$ cat config.mk
export PLATFORM = asap7
export DESIGN_NAME = sr_cmd_seq
export DESIGN_NICKNAME = d
export VERILOG_FILES = /design/src/rtl/sr_seq_pkg.sv /design/src/rtl/sr_cmd_fifo.sv /design/src/rtl/sr_cmd_seq.sv
export SDC_FILE = /design/constraint.sdc
export NUM_CORES = 1
export LEC_CHECK = 0
export BUFFER_PORTS_ARGS = -buffer_cell BUFx4_ASAP7_75t_R
export CORE_MARGIN = 2
export CORE_UTILIZATION = 30
export CORNER = WC
export CTS_CLUSTER_DIAMETER = 20
export DETAILED_ROUTE_END_ITERATION = 12
export GPL_TIMING_DRIVEN = 1
export HOLD_SLACK_MARGIN = 12.0
export SLEW_MARGIN = 10
export SYNTH_ARGS = -nofsm -noshare
export SYNTH_HDL_FRONTEND = slang
export SYNTH_SLANG_ARGS = --single-unit
$ cat constraint.sdc
# times in ps, capacitances in fF
create_clock -name clk -period 340 [get_ports clk]
set_clock_uncertainty 5 [all_clocks]
set_input_delay 17 -clock clk [delete_from_list [all_inputs] [get_ports clk]]
set_output_delay 17 -clock clk [all_outputs]
set_load 1 [all_outputs]
$ cat src/rtl/sr_seq_pkg.sv
// sr_seq_pkg
//   Shared definitions for the SR command sequencer:
//     state_e  - sequencer FSM states (IDLE / DRIVE / GAP)
//     OP_SET   - queued op value that drives s
//     OP_RST   - queued op value that drives r
//     CNT_W    - width of the pulse-length down-counter
package sr_seq_pkg;

    localparam int   CNT_W  = 4;
    localparam logic OP_SET = 1'b1;
    localparam logic OP_RST = 1'b0;

    typedef enum logic [1:0] {
        IDLE  = 2'd0,
        DRIVE = 2'd1,
        GAP   = 2'd2
    } state_e;

endpackage

$ cat src/rtl/sr_cmd_fifo.sv
// sr_cmd_fifo
//   1-bit wide command FIFO, DEPTH entries (power of 2, >= 2).
//   Pointers carry one extra wrap bit so full and empty are distinct.
//   Ports:
//     clk   - clock, rising edge
//     clear - synchronous active-high reset (empties the FIFO)
//     push  - write din this edge (ignored when full)
//     pop   - drop the head entry this edge (ignored when empty)
//     din   - data to write
//     dout  - current head entry
//     full  - no free entry
//     empty - no stored entry
module sr_cmd_fifo #(
    parameter int DEPTH = 4
) (
    input  logic clk,
    input  logic clear,
    input  logic push,
    input  logic pop,
    input  logic din,
    output logic dout,
    output logic full,
    output logic empty
);

    localparam int AW = $clog2(DEPTH);

    logic [AW:0]      wr_ptr_q, wr_ptr_d;
    logic [AW:0]      rd_ptr_q, rd_ptr_d;
    logic [DEPTH-1:0] mem_q, mem_d;

    // Same index bits, different wrap bit: writer is a full lap ahead.
    assign full  = (wr_ptr_q[AW] != rd_ptr_q[AW]) &&
                   (wr_ptr_q[AW-1:0] == rd_ptr_q[AW-1:0]);
    assign empty = (wr_ptr_q == rd_ptr_q);
    assign dout  = mem_q[rd_ptr_q[AW-1:0]];

    always_comb begin
        mem_d    = mem_q;
        wr_ptr_d = wr_ptr_q;
        rd_ptr_d = rd_ptr_q;
        if (push && !full) begin
            mem_d[wr_ptr_q[AW-1:0]] = din;
            wr_ptr_d                = wr_ptr_q + (AW+1)'(1);
        end
        if (pop && !empty) begin
            rd_ptr_d = rd_ptr_q + (AW+1)'(1);
        end
    end

    always_ff @(posedge clk) begin
        if (clear) begin
            wr_ptr_q <= '0;
            rd_ptr_q <= '0;
            mem_q    <= '0;
        end else begin
            wr_ptr_q <= wr_ptr_d;
            rd_ptr_q <= rd_ptr_d;
            mem_q    <= mem_d;
        end
    end

endmodule

$ cat src/rtl/sr_cmd_seq.sv
// sr_cmd_seq
//   Queues SET/RESET requests and replays each one as a PULSE_LEN-cycle
//   registered pulse on s (SET) or r (RESET) toward a downstream SR flop,
//   while tracking the q that flop should hold (q_model).
//   Optional build macro SR_SEQ_GAP_EN: inserts one idle (s=r=0) cycle
//   after every pulse. Undefined: pulses may run back-to-back.
//   Handshake: a request is accepted on an edge where exactly one of
//   set_req/rst_req is high and req_ready (FIFO not full) is high; there is
//   no same-cycle pop bypass. Both high is a collision and is never queued.
//   Ports:
//     clk       - clock, rising edge
//     clear     - synchronous active-high reset, beats all requests
//     set_req   - enqueue a SET this cycle
//     rst_req   - enqueue a RESET this cycle
//     req_ready - FIFO not full
//     s, r      - registered drives to the downstream SR flop
//     busy      - FSM not IDLE or FIFO non-empty
//     q_model   - expected downstream q after the last completed command
//     overflow  - sticky: a request was dropped on a full FIFO
//     collide   - sticky: set_req and rst_req were high together
//     state_dbg - current FSM state (sr_seq_pkg::state_e encoding)
module sr_cmd_seq
    import sr_seq_pkg::*;
#(
    parameter int DEPTH     = 4,
    parameter int PULSE_LEN = 2
) (
    input  logic       clk,
    input  logic       clear,
    input  logic       set_req,
    input  logic       rst_req,
    output logic       req_ready,
    output logic       s,
    output logic       r,
    output logic       busy,
    output logic       q_model,
    output logic       overflow,
    output logic       collide,
    output logic [1:0] state_dbg
);

    state_e           state_q, state_d;
    logic [CNT_W-1:0] cnt_q, cnt_d;
    logic             op_q, op_d;
    logic             s_q, s_d;
    logic             r_q, r_d;
    logic             qm_q, qm_d;
    logic             ovf_q, ovf_d;
    logic             col_q, col_d;

    logic fifo_push, fifo_pop, fifo_dout, fifo_full, fifo_empty;
    logic one_req, both_req, start;

    sr_cmd_fifo #(
        .DEPTH (DEPTH)
    ) u_fifo (
        .clk   (clk),
        .clear (clear),
        .push  (fifo_push),
        .pop   (fifo_pop),
        .din   (set_req),
        .dout  (fifo_dout),
        .full  (fifo_full),
        .empty (fifo_empty)
    );

    assign one_req   = set_req ^ rst_req;
    assign both_req  = set_req & rst_req;
    // set_req doubles as the op bit because OP_SET is 1 and OP_RST is 0.
    assign fifo_push = one_req & ~fifo_full;

    always_comb begin
        state_d  = state_q;
        cnt_d    = cnt_q;
        op_d     = op_q;
        s_d      = s_q;
        r_d      = r_q;
        qm_d     = qm_q;
        ovf_d    = ovf_q | (one_req & fifo_full);
        col_d    = col_q | both_req;
        start    = 1'b0;

        case (state_q)
            IDLE, GAP: begin
                state_d = IDLE;
                s_d     = 1'b0;
                r_d     = 1'b0;
                start   = !fifo_empty;
            end
            DRIVE: begin
                cnt_d = cnt_q - CNT_W'(1);
                if (cnt_q == CNT_W'(1)) begin
                    qm_d = op_q;
                    s_d  = 1'b0;
                    r_d  = 1'b0;
`ifdef SR_SEQ_GAP_EN
                    state_d = GAP;
`else
                    // Chain straight into the next op so the lines switch
                    // on one edge: s/r are both recomputed from the new op.
                    state_d = IDLE;
                    start   = !fifo_empty;
`endif
                end
            end
            default: begin
                state_d = IDLE;
                s_d     = 1'b0;
                r_d     = 1'b0;
            end
        endcase

        // Load the head op; s_d/r_d are complements so they never both set.
        if (start) begin
            state_d = DRIVE;
            op_d    = fifo_dout;
            cnt_d   = CNT_W'(PULSE_LEN);
            s_d     = (fifo_dout == OP_SET);
            r_d     = (fifo_dout == OP_RST);
        end
        fifo_pop = start;
    end

    always_ff @(posedge clk) begin
        if (clear) begin
            state_q <= IDLE;
            cnt_q   <= '0;
            op_q    <= OP_RST;
            s_q     <= 1'b0;
            r_q     <= 1'b0;
            qm_q    <= 1'b0;
            ovf_q   <= 1'b0;
            col_q   <= 1'b0;
        end else begin
            state_q <= state_d;
            cnt_q   <= cnt_d;
            op_q    <= op_d;
            s_q     <= s_d;
            r_q     <= r_d;
            qm_q    <= qm_d;
            ovf_q   <= ovf_d;
            col_q   <= col_d;
        end
    end

    assign req_ready = ~fifo_full;
    assign s         = s_q;
    assign r         = r_q;
    assign busy      = (state_q != IDLE) || !fifo_empty;
    assign q_model   = qm_q;
    assign overflow  = ovf_q;
    assign collide   = col_q;
    assign state_dbg = state_q;

endmodule

$ cat asap7_excerpts/config.mk
# From asap7/config.mk (excerpt)
# The design's config.mk overrides what is set with ?=.
export DONT_USE_CELLS          = *x1p*_ASAP7* *xp*_ASAP7*
export DONT_USE_CELLS          += SDF* ICG*
export IO_PLACER_H             ?= M4
export IO_PLACER_V             ?= M5
export MIN_ROUTING_LAYER       ?= M2
export MIN_CLK_ROUTING_LAYER   ?= M4
export MAX_ROUTING_LAYER       ?= M7
$ cat asap7_excerpts/tech.lef
# From asap7/lef/asap7_tech_1x_201209.lef (excerpt)
LAYER M2
  TYPE ROUTING ;
  DIRECTION HORIZONTAL ;
  WIDTH 0.018 ;
  PITCH 0.045 0.036 ;
END M2
LAYER M3
  TYPE ROUTING ;
  DIRECTION VERTICAL ;
  PITCH 0.036 ;
  WIDTH 0.018 ;
END M3
LAYER M4
  TYPE ROUTING ;
  DIRECTION HORIZONTAL ;
  PITCH 0.048 ;
  WIDTH 0.024 ;
END M4
LAYER M5
  TYPE ROUTING ;
  DIRECTION VERTICAL ;
  PITCH 0.048 ;
  WIDTH 0.024 ;
END M5
LAYER M6
  TYPE ROUTING ;
  DIRECTION HORIZONTAL ;
  PITCH 0.064 ;
  WIDTH 0.032 ;
END M6
LAYER M7
  TYPE ROUTING ;
  DIRECTION VERTICAL ;
  PITCH 0.064 ;
  WIDTH 0.032 ;
  TYPE ROUTING ;
  DIRECTION VERTICAL ;
END M7
# From asap7/lef/asap7sc7p5t_28_R_1x_220121a.lef (excerpt)
SITE asap7sc7p5t
  CLASS CORE ;
  SIZE 0.054 BY 0.270 ;
END asap7sc7p5t
$ cat asap7_excerpts/setRC.tcl
# From asap7/setRC.tcl (excerpt)
# kohm/um and fF/um, for estimates until the routed wires are extracted.
set_layer_rc -layer M2 -resistance 4.62311E-02 -capacitance 1.84542E-01
set_layer_rc -layer M3 -resistance 3.63251E-02 -capacitance 1.53955E-01
set_layer_rc -layer M4 -resistance 2.03083E-02 -capacitance 1.89434E-01
set_layer_rc -layer M5 -resistance 1.93005E-02 -capacitance 1.71593E-01
set_layer_rc -layer M6 -resistance 1.18619E-02 -capacitance 1.76146E-01
set_layer_rc -layer M7 -resistance 1.25311E-02 -capacitance 1.47030E-01
set_wire_rc -signal -resistance 3.23151E-02 -capacitance 1.73323E-01
set_wire_rc -clock -resistance 5.13971E-02 -capacitance 1.44549E-01
$ cat asap7_excerpts/cells.lib
/* Excerpt of the cell library that the flow read, with its values unchanged. It holds, for a
   selection of cell families, the type with the most instances after synthesis. It also covers part
   of the worst setup path after synthesis. Delay tables are given for some arcs of that path. Units
   and nominal conditions, the same in each file, are given once. Everything else is left out. */
/* asap7/lib/NLDM/asap7sc7p5t_INVBUF_RVT_SS_nldm_220122.lib.gz */
library (asap7sc7p5t_INVBUF_RVT_SS_nldm_211120) {
  delay_model : table_lookup;
  capacitive_load_unit (1,ff);
  leakage_power_unit : "1pW";
  time_unit : "1ps";
  voltage_unit : "1V";
  input_threshold_pct_fall : 50;
  input_threshold_pct_rise : 50;
  nom_temperature : 100;
  nom_voltage : 0.63;
  output_threshold_pct_fall : 50;
  output_threshold_pct_rise : 50;
  slew_lower_threshold_pct_fall : 10;
  slew_lower_threshold_pct_rise : 10;
  slew_upper_threshold_pct_fall : 90;
  slew_upper_threshold_pct_rise : 90;
  operating_conditions (PVT_0P63V_100C) {
    process : 1;
    temperature : 100;
    voltage : 0.63;
  }
  cell (INVx1_ASAP7_75t_R) {
    area : 0.04374;
    leakage_power () {
      value : 707.158;
    }
    pin (Y) {
      direction : output;
      function : "!A";
    }
    pin (A) {
      direction : input;
      capacitance : 0.578766;
      rise_capacitance : 0.578766;
      fall_capacitance : 0.578112;
    }
  }
}
/* asap7/lib/NLDM/asap7sc7p5t_OA_RVT_SS_nldm_211120.lib.gz */
library (asap7sc7p5t_OA_RVT_SS_nldm_211120) {
  lu_table_template (delay_template_7x7_x1) {
    variable_1 : input_net_transition;
    variable_2 : total_output_net_capacitance;
  }
  cell (OA211x2_ASAP7_75t_R) {
    area : 0.11664;
    pin (Y) {
      direction : output;
      function : "(A1 * B * C) + (A2 * B * C)";
      timing () {
        related_pin : "A1";
        timing_sense : positive_unate;
        timing_type : combinational;
        cell_rise (delay_template_7x7_x1) {
          index_1 ("5, 10, 20, 40, 80, 160, 320");
          index_2 ("1.44, 2.88, 5.76, 11.52, 23.04, 46.08, 92.16");
          values ( \
            "37.8339, 44.3584, 55.2799, 74.8001, 112.159, 186.04, 333.436", \
            "39.2214, 45.7299, 56.6646, 76.1929, 113.531, 187.435, 334.832", \
            "42.1827, 48.7102, 59.6258, 79.1572, 116.501, 190.413, 337.813", \
            "48.538, 54.9962, 65.9056, 85.4219, 122.854, 196.77, 344.178", \
            "59.4174, 65.9883, 76.9229, 96.4618, 133.893, 207.805, 355.224", \
            "74.2894, 81.0469, 92.1645, 111.841, 149.518, 223.403, 370.828", \
            "94.1479, 101.523, 112.95, 132.903, 170.331, 244.55, 392.209" \
          );
        }
      }
    }
    pin (A1) {
      direction : input;
      capacitance : 0.452518;
      rise_capacitance : 0.450054;
      fall_capacitance : 0.452518;
    }
    pin (A2) {
      direction : input;
      capacitance : 0.481403;
      rise_capacitance : 0.481403;
      fall_capacitance : 0.480953;
    }
    pin (B) {
      direction : input;
      capacitance : 0.364942;
      rise_capacitance : 0.364942;
      fall_capacitance : 0.359935;
    }
    pin (C) {
      direction : input;
      capacitance : 0.375156;
      rise_capacitance : 0.375156;
      fall_capacitance : 0.368269;
    }
  }
  cell (OA21x2_ASAP7_75t_R) {
    area : 0.10206;
    leakage_power () {
      value : 2495.68;
    }
    pin (Y) {
      direction : output;
      function : "(A1 * B) + (A2 * B)";
    }
    pin (A1) {
      direction : input;
      capacitance : 0.513005;
      rise_capacitance : 0.508331;
      fall_capacitance : 0.513005;
    }
    pin (A2) {
      direction : input;
      capacitance : 0.542924;
      rise_capacitance : 0.542924;
      fall_capacitance : 0.542145;
    }
    pin (B) {
      direction : input;
      capacitance : 0.531608;
      rise_capacitance : 0.531608;
      fall_capacitance : 0.525547;
    }
  }
}
/* asap7/lib/NLDM/asap7sc7p5t_SEQ_RVT_SS_nldm_220123.lib */
library (asap7sc7p5t_SEQ_RVT_SS_nldm_220123) {
  cell (DFFHQNx1_ASAP7_75t_R) {
    area : 0.2916;
    leakage_power () {
      value : 3148.24;
    }
    pin (QN) {
      direction : output;
      function : "IQN";
    }
    pin (CLK) {
      direction : input;
      capacitance : 0.446638;
      rise_capacitance : 0.446567;
      fall_capacitance : 0.446638;
    }
    pin (D) {
      direction : input;
      capacitance : 0.524726;
      rise_capacitance : 0.524726;
      fall_capacitance : 0.518657;
    }
    ff (IQN,IQNN) {
      clocked_on : "CLK";
      next_state : "!D";
    }
  }
}
/* asap7/lib/NLDM/asap7sc7p5t_SIMPLE_RVT_SS_nldm_211120.lib.gz */
library (asap7sc7p5t_SIMPLE_RVT_SS_nldm_211120) {
  lu_table_template (delay_template_7x7_x1) {
    variable_1 : input_net_transition;
    variable_2 : total_output_net_capacitance;
  }
  cell (AND3x1_ASAP7_75t_R) {
    area : 0.08748;
    leakage_power () {
      value : 1507.8;
    }
    pin (Y) {
      direction : output;
      function : "(A * B * C)";
    }
    pin (A) {
      direction : input;
      capacitance : 0.548668;
      rise_capacitance : 0.547046;
      fall_capacitance : 0.548668;
    }
    pin (B) {
      direction : input;
      capacitance : 0.511133;
      rise_capacitance : 0.511133;
      fall_capacitance : 0.501984;
    }
    pin (C) {
      direction : input;
      capacitance : 0.510343;
      rise_capacitance : 0.510343;
      fall_capacitance : 0.499426;
    }
  }
  cell (NAND2x1_ASAP7_75t_R) {
    area : 0.08748;
    pin (Y) {
      direction : output;
      function : "(!A) + (!B)";
      timing () {
        related_pin : "A";
        timing_sense : negative_unate;
        timing_type : combinational;
        cell_rise (delay_template_7x7_x1) {
          index_1 ("5, 10, 20, 40, 80, 160, 320");
          index_2 ("0.72, 1.44, 2.88, 5.76, 11.52, 23.04, 46.08");
          values ( \
            "15.0962, 19.883, 29.2549, 47.7918, 84.6969, 158.391, 305.688", \
            "16.7544, 21.5823, 30.9931, 49.4975, 86.3887, 160.096, 307.408", \
            "20.3222, 25.1208, 34.5319, 53.1347, 90.0094, 163.691, 310.89", \
            "27.0473, 32.5429, 42.1174, 60.3528, 97.3364, 171.251, 318.23", \
            "36.5192, 44.0199, 56.3233, 75.6876, 112.783, 186.234, 333.076", \
            "49.6106, 59.9014, 76.6312, 102.907, 143.096, 216.843, 363.528", \
            "67.8863, 81.7722, 104.887, 140.586, 195.538, 278.349, 425.004" \
          );
        }
      }
    }
    pin (A) {
      direction : input;
      capacitance : 0.924899;
      rise_capacitance : 0.924899;
      fall_capacitance : 0.89242;
    }
    pin (B) {
      direction : input;
      capacitance : 0.924444;
      rise_capacitance : 0.924352;
      fall_capacitance : 0.924444;
    }
  }
  cell (OR3x2_ASAP7_75t_R) {
    area : 0.10206;
    pin (Y) {
      direction : output;
      function : "(A) + (B) + (C)";
      timing () {
        related_pin : "B";
        timing_sense : positive_unate;
        timing_type : combinational;
        cell_fall (delay_template_7x7_x1) {
          index_1 ("5, 10, 20, 40, 80, 160, 320");
          index_2 ("1.44, 2.88, 5.76, 11.52, 23.04, 46.08, 92.16");
          values ( \
            "53.0482, 59.4776, 69.5902, 86.3075, 115.956, 172.441, 284.269", \
            "54.2085, 60.6443, 70.8059, 87.5164, 117.149, 173.641, 285.449", \
            "56.3525, 62.7735, 72.9268, 89.6655, 119.319, 175.796, 287.619", \
            "60.5827, 67.0084, 77.1663, 93.875, 123.548, 180.038, 291.874", \
            "69.3493, 75.8327, 86.0612, 102.807, 132.52, 188.962, 300.766", \
            "82.1987, 88.9411, 99.6555, 116.986, 147.181, 203.794, 315.565", \
            "101.78, 109.084, 120.343, 138.316, 168.9, 226.076, 338.085" \
          );
        }
      }
    }
    pin (A) {
      direction : input;
      capacitance : 0.54974;
      rise_capacitance : 0.54974;
      fall_capacitance : 0.548778;
    }
    pin (B) {
      direction : input;
      capacitance : 0.50876;
      rise_capacitance : 0.501622;
      fall_capacitance : 0.50876;
    }
    pin (C) {
      direction : input;
      capacitance : 0.538296;
      rise_capacitance : 0.529822;
      fall_capacitance : 0.538296;
    }
  }
}
# Word level (Yosys, flattened, before mapping)
# Index checks and enable logic that the tools add are counted.
# totals
register_bits	21
inputBits	4
word_cells	58
# classes
addsub	3
order_cmp	3
n_eq_ne	5
n_mux	16
bitwise	8
reduce_logical	11
# op_table
cell	count
$mux 1	10
$add 3x1->3 const B	2
$lt 2x3->1 const B	2
$bwmux 4	1
$eq 4x1->1 const B	1
$logic_and 1x1->1	4
$mux 2	2
$sub 4x1->4 const B	1
$and 1x1->1	3
$eq 3x3->1	1
$ne 3x2->1 const B	1
$bmux 1 s2	1
$demux 1 s2	1
$eq 2x2->1	1
$ge 2x1->1 const B	1
$logic_not 1->1	2
$logic_not 2->1	1
$not 1->1	2
$or 1x1->1	2
$pmux 1 s2	1
$reduce_and 2->1	1
$reduce_bool 2->1	1
$reduce_or 2->1	1
$logic_or 1x1->1	1
other kinds (2)	2

# Depth between registers and ports, before layout
# logic_depth
word_depth	5
depth_mapped	6

# Modules after synthesis
# A second synthesis with hierarchy kept.
# hier_totals
cells_unflattened	138
hier_area_um2	17.554
# by_module_without_submodules
module	instances	cells_per_inst	area_each_um2	seq_area_each_um2
sr_cmd_fifo	1	72	9.200	2.916
sr_cmd_seq	1	66	8.354	3.208

# Worst setup path before layout
# No wires, ideal clock.
# synth_timing
kind	register to register
start	reg u_fifo.wr_ptr_q[0]
end	reg u_fifo.rd_ptr_q[1]
setup_time_ps	26.9
arrival_ps	345.7
path_slack_ps	-37.6
path_stages_with_launch	6
path_buffers	1
synth_period_minus_slack_ps	377.6
cell_sequence	DFFHQNx1 -> XOR2x1 -> OR3x2 -> NAND2x1 -> OA211x2 -> BUFx6f
# synth_via
elab_chain_cells	5
# synth_rtl
element	line_no	rtl
from (decl)	sr_cmd_fifo.sv:28	logic [AW:0] wr_ptr_q, wr_ptr_d;
from (signal assigned)	sr_cmd_fifo.sv:57	wr_ptr_q <= wr_ptr_d;
$eq 3x3->1 (*)	sr_cmd_fifo.sv:35	assign empty = (wr_ptr_q == rd_ptr_q);
$logic_not 1->1 (*)	sr_cmd_fifo.sv:46, sr_cmd_seq.sv:88, sr_cmd_seq.sv:102	
$mux 1	sr_cmd_seq.sv:92	if (cnt_q == CNT_W'(1)) begin
$pmux 1 s2	sr_cmd_seq.sv:83	case (state_q)
$logic_and 1x1->1 (*)	sr_cmd_fifo.sv:46	if (pop && !empty) begin
to (signal assigned)	sr_cmd_fifo.sv:58	rd_ptr_q <= rd_ptr_d;
to (decl)	sr_cmd_fifo.sv:29	logic [AW:0] rd_ptr_q, rd_ptr_d;
# Mark *: on every way between the ends. The rest lies on a longest branch, timed or not.
# A chain may end at the register's enable or synchronous reset.

# Worst setup path after layout
# layout_timing
start	reg u_fifo.rd_ptr_q[2]
end	out busy
# layout_via
elab_chain_cells	3
# layout_rtl
element	line_no	rtl
$eq 3x3->1	sr_cmd_fifo.sv:35	
$logic_not 1->1	sr_cmd_seq.sv:149	assign busy = (state_q != IDLE) || !fifo_empty;
$logic_or 1x1->1	sr_cmd_seq.sv:149	
to (decl)	sr_cmd_seq.sv:35	output logic busy,
# Every way passes these cells.

# The excerpt's cells in the synthesized netlist
# synth_cell_usage
lib_cell	count	area_um2
DFFHQNx1	21	6.124
INVx1	19	0.831
AND3x1	9	0.787
OA21x2	7	0.714
NAND2x1	7	0.612
OA211x2	5	0.583
OR3x2	1	0.102
other types (22)	61	7.319
all cells	130	17.073

# Worst setup path after synthesis, arc by arc
# No wires, ideal clock.
# synth_launch
kind	register to register
launch_clk_at_ps	0.0
# synth_arcs
lib_cell	pins	edge_in_out	input_slew_ps	load_fF	arc_delay_ps	t_out_ps
DFFHQNx1	CLK -> QN	rise -> fall	0.0	5.40	105.2	105.2
XOR2x1	A -> Y	fall -> fall	78.3	1.77	55.3	160.4
OR3x2	B -> Y	fall -> fall	37.8	3.72	69.5	230.0
NAND2x1	A -> Y	fall -> rise	35.0	3.00	41.0	271.0
OA211x2	A1 -> Y	rise -> rise	55.8	1.12	51.4	322.4
BUFx6f	A -> Y	rise -> rise	21.1	0.52	23.4	345.7
# synth_path_end
arrival_ps	345.7
t_required_ps	308.1
path_slack_ps	-37.6

==> impl_metrics.csv <==
group,metric,value,unit
power_and_ir_drop,peakVddDrop,3080,µV
timing,finalWorstSetupSlack,-25.3,ps
run_status,failed_checks,"negative setup slack",
timing,slew_viol_final,0,
finish,final_cell_mix,"BUFx2 (23), DFFHQNx1 (21), INVx1 (17)",
global_route,grt_pass1_vias,1190,
logic_synthesis,synth_adder_area_share,0,
timing,layout_worst_path_cycle_share,1.07,
flow_run,max_cap_viol_count,0,
clocking,ctsHtreeMaxLevel,1,
clocking,clk_path_buf_depth,2,
global_route,grt_max_degree,14,
logic_synthesis,netlist_area,17.1,µm²
logic_synthesis,synthTopCellsByArea,"DFFHQNx1 (36%), INVx1 (4.9%), XNOR2x2 (4.7%)",
placement,hpwl,248,µm
die,io_pins,13,
route,drtIter0Drc,4,
power_and_ir_drop,p_leak,295,nW
route,vias_per_cell,5.52,
finish,fin_cells,225,
finish,fin_area,22.6,µm²
critical_path,slowest_stage,"DFFHQNx1",
logic_synthesis,synth-xor-area-share,0.114,
die,die-area,133,µm²
critical_path,slowest_delay,102,ps
placement,place.gp.congestion,0.519,
logic_synthesis,syn_inst,130,
clocking,clock-sinks,21,
route,wire_per_inst,1.50,µm
logic_synthesis,synth-seq-cells,21,
timing,tightest_slew,85.9,ps
route,drc_errors,0,
critical_path,timing.critical_path.fanout_max,3,
run_status,status,"complete, but fails checks",
die,die_height,11.5,µm
logic_synthesis,ys_types,29,
global_route,grt_usage,0.0313,
finish,drive_gt1_frac,0.520,
timing,finalSetupViolCount,18,
clocking,clockRootBuffer,"BUFx2",
logic_synthesis,synth_top_cell_area_share,0.359,
finish,final_common_cell,"BUFx2",
die,rows,27,
critical_path,path_cells,"XNOR2x2 -> AND3x2 -> BUFx3 -> NAND2x1 -> BUFx4f",
logic_synthesis,syn_avg_cell_area,0.131,µm²
timing,setup-tns-final,-277,ps
placement,io_buffer_count,11,
critical_path,path_class,"register to primary output",
route,top_layer,"M5",
finish,area_growth,32.2,%
finish,post-route-util,0.415,
route,postRouteAntennaNets,0,
logic_synthesis,yosys.area_share.simple,0.210,
clocking,path_clk_slew,56,ps
route,m4WireLength,23,µm
critical_path,cp_data_required_time,318,ps
global_route,grt_pass1_wl,556,µm
logic_synthesis,syn-num-nets,134,
placement,dp_cells,205,
logic_synthesis,yosysTopAreaCell,"DFFHQNx1",
clocking,clkLatencyLatePin,70,ps
critical_path,worst_setup_path_start_kind,"register",
critical_path,arrival,343,ps
finish,antenna_cells,0,
clocking,cts_tree,"done",
clocking,cts_made_buffers,3,
route,drt_first_pass_iters,3,
logic_synthesis,ys_seq_area_frac,0.359,
power_and_ir_drop,power_density,12400,nW/µm²
critical_path,end_kind,"primary output",
global_route,overflow,0,
die,initial_core_util,0.314,
min_path,hold_class,"input pin to register",
die,fp.dieW,11.5,µm
die,core,54.3,µm²
logic_synthesis,synth_comb_area_leader,"compound AO/OA/AOI/OAI gates",
timing,period_needed,365,ps
route,drt_wl_total,338,µm
timing,hold_viol,0,
timing,slew_headroom,0.731,
logic_synthesis,ys_warn_count,1,
route,vias,1242,
route,wirelength_m2,141,µm
logic_synthesis,synth_compound_area_frac,0.213,
finish,fin_nets,176,
timing,clock.fmax,2740,MHz
placement,place_area,20.6,µm²
route,wl_m3,167,µm
timing,rsz0062_at_grt,"true",
-- registers in the layout, summed over array words and instances, names as in the netlist --
| name | count |
|---|---|
| u_fifo.rd_ptr_q | 3 |
| r | 1 |
| op_q | 1 |
| u_fifo.wr_ptr_q | 3 |
| s | 1 |
| collide | 1 |
| cnt_q | 4 |
| q_model | 1 |
| overflow | 1 |
| state_dbg | 1 |
| u_fifo.mem_q | 4 |
-- layer usage --
layer  global-route usage  vias up
M4                 0.0169        7
M6                      0        0
M2                 0.0669      671
M1                      -      521
M7                      0        -
M3                 0.0620       43
M5                0.00579        0
-- logic make-up (layout without fill, tap and decap cells) --
group,after synthesis,after routing
AOI/OAI and AO/OA,30,30
xor gates and xnor gates,12,12
buffers and inverters,28,69
DFF,21,21
other,1,1
and+or+nand+nor,38,38
-- timing repair --
action	CTS	global route
setup buffers	11	2
pin swaps	22	16
hold buffers	4	0
gates resized for setup	18	8
endpoints found under the hold margin	8	0
setup endpoints to repair	11	20
-- layout make-up --
type | count | area [µm²]
flip-flops and latches | 21 | 6.12
repair buffers | 45 | 4.23
clock buffers | 4 | 0.292
inverters | 20 | 0.948
multi-input cells | 80 | 9.36
fillers | 269 | 31.8
tie cells | 1 | 0.0437
well taps | 54 | 1.57
-- report_power, final --
group          internal (W)   total, W  switching (W)
logic             0.0000928   0.000159      0.0000659
clock network    0.00000934  0.0000266      0.0000172
registers         0.0000828  0.0000948      0.0000119
-- Yosys cell counts --
master    instances
AOI21x1           3
AND2x2            5
XOR2x1            1
OA21x2            7
BUFx3             2
OR4x1             5
AO21x1            7
OA211x2           5
AND5x1            3
OR2x4             1
OA31x2            2
BUFx2             3
AND4x1            1
NAND2x1           7
BUFx6f            3
INVx1            19
TIELOx1           1
XNOR2x1           1
XOR2x2            5
NOR2x1            3
AO31x2            2
AO32x1            4
DFFHQNx1         21
OR5x2             1
OR3x2             1
INVx3             1
XNOR2x2           5
OR3x1             2
AND3x1            9
-- metrics by stage --
stage               worst slack [ps]  hold slack [ps]  total power, W
finish                         -25.3             15.4        0.000280
global route                   -38.1             12.8        0.000291
global placement                1.89             52.4        0.000238
CTS                            -29.4             12.2        0.000278
floorplan                      -25.5             38.0        0.000210
detailed placement             -2.11             52.1        0.000241
-- worst max-delay path, delay by kind of cell (launching register included) --
family | cells | cell delay, ps
DFF | 1 | 102
xor gates and xnor gates | 1 | 55
and+or+nand+nor | 2 | 57
buffers and inverters | 2 | 58
-- path summary, 6_finish.rpt --
kind,slack (ps),cells after the start,end,from
worst max-delay path,-25,5,busy,u_fifo.rd_ptr_q[2]
worst min-delay path,15,4,u_fifo.wr_ptr_q[2],clear
worst max register to register,-23,5,u_fifo.rd_ptr_q[1],u_fifo.rd_ptr_q[0]
worst min register to register,94,2,s,s
Note: power is estimated with default switching activity, not from simulation.
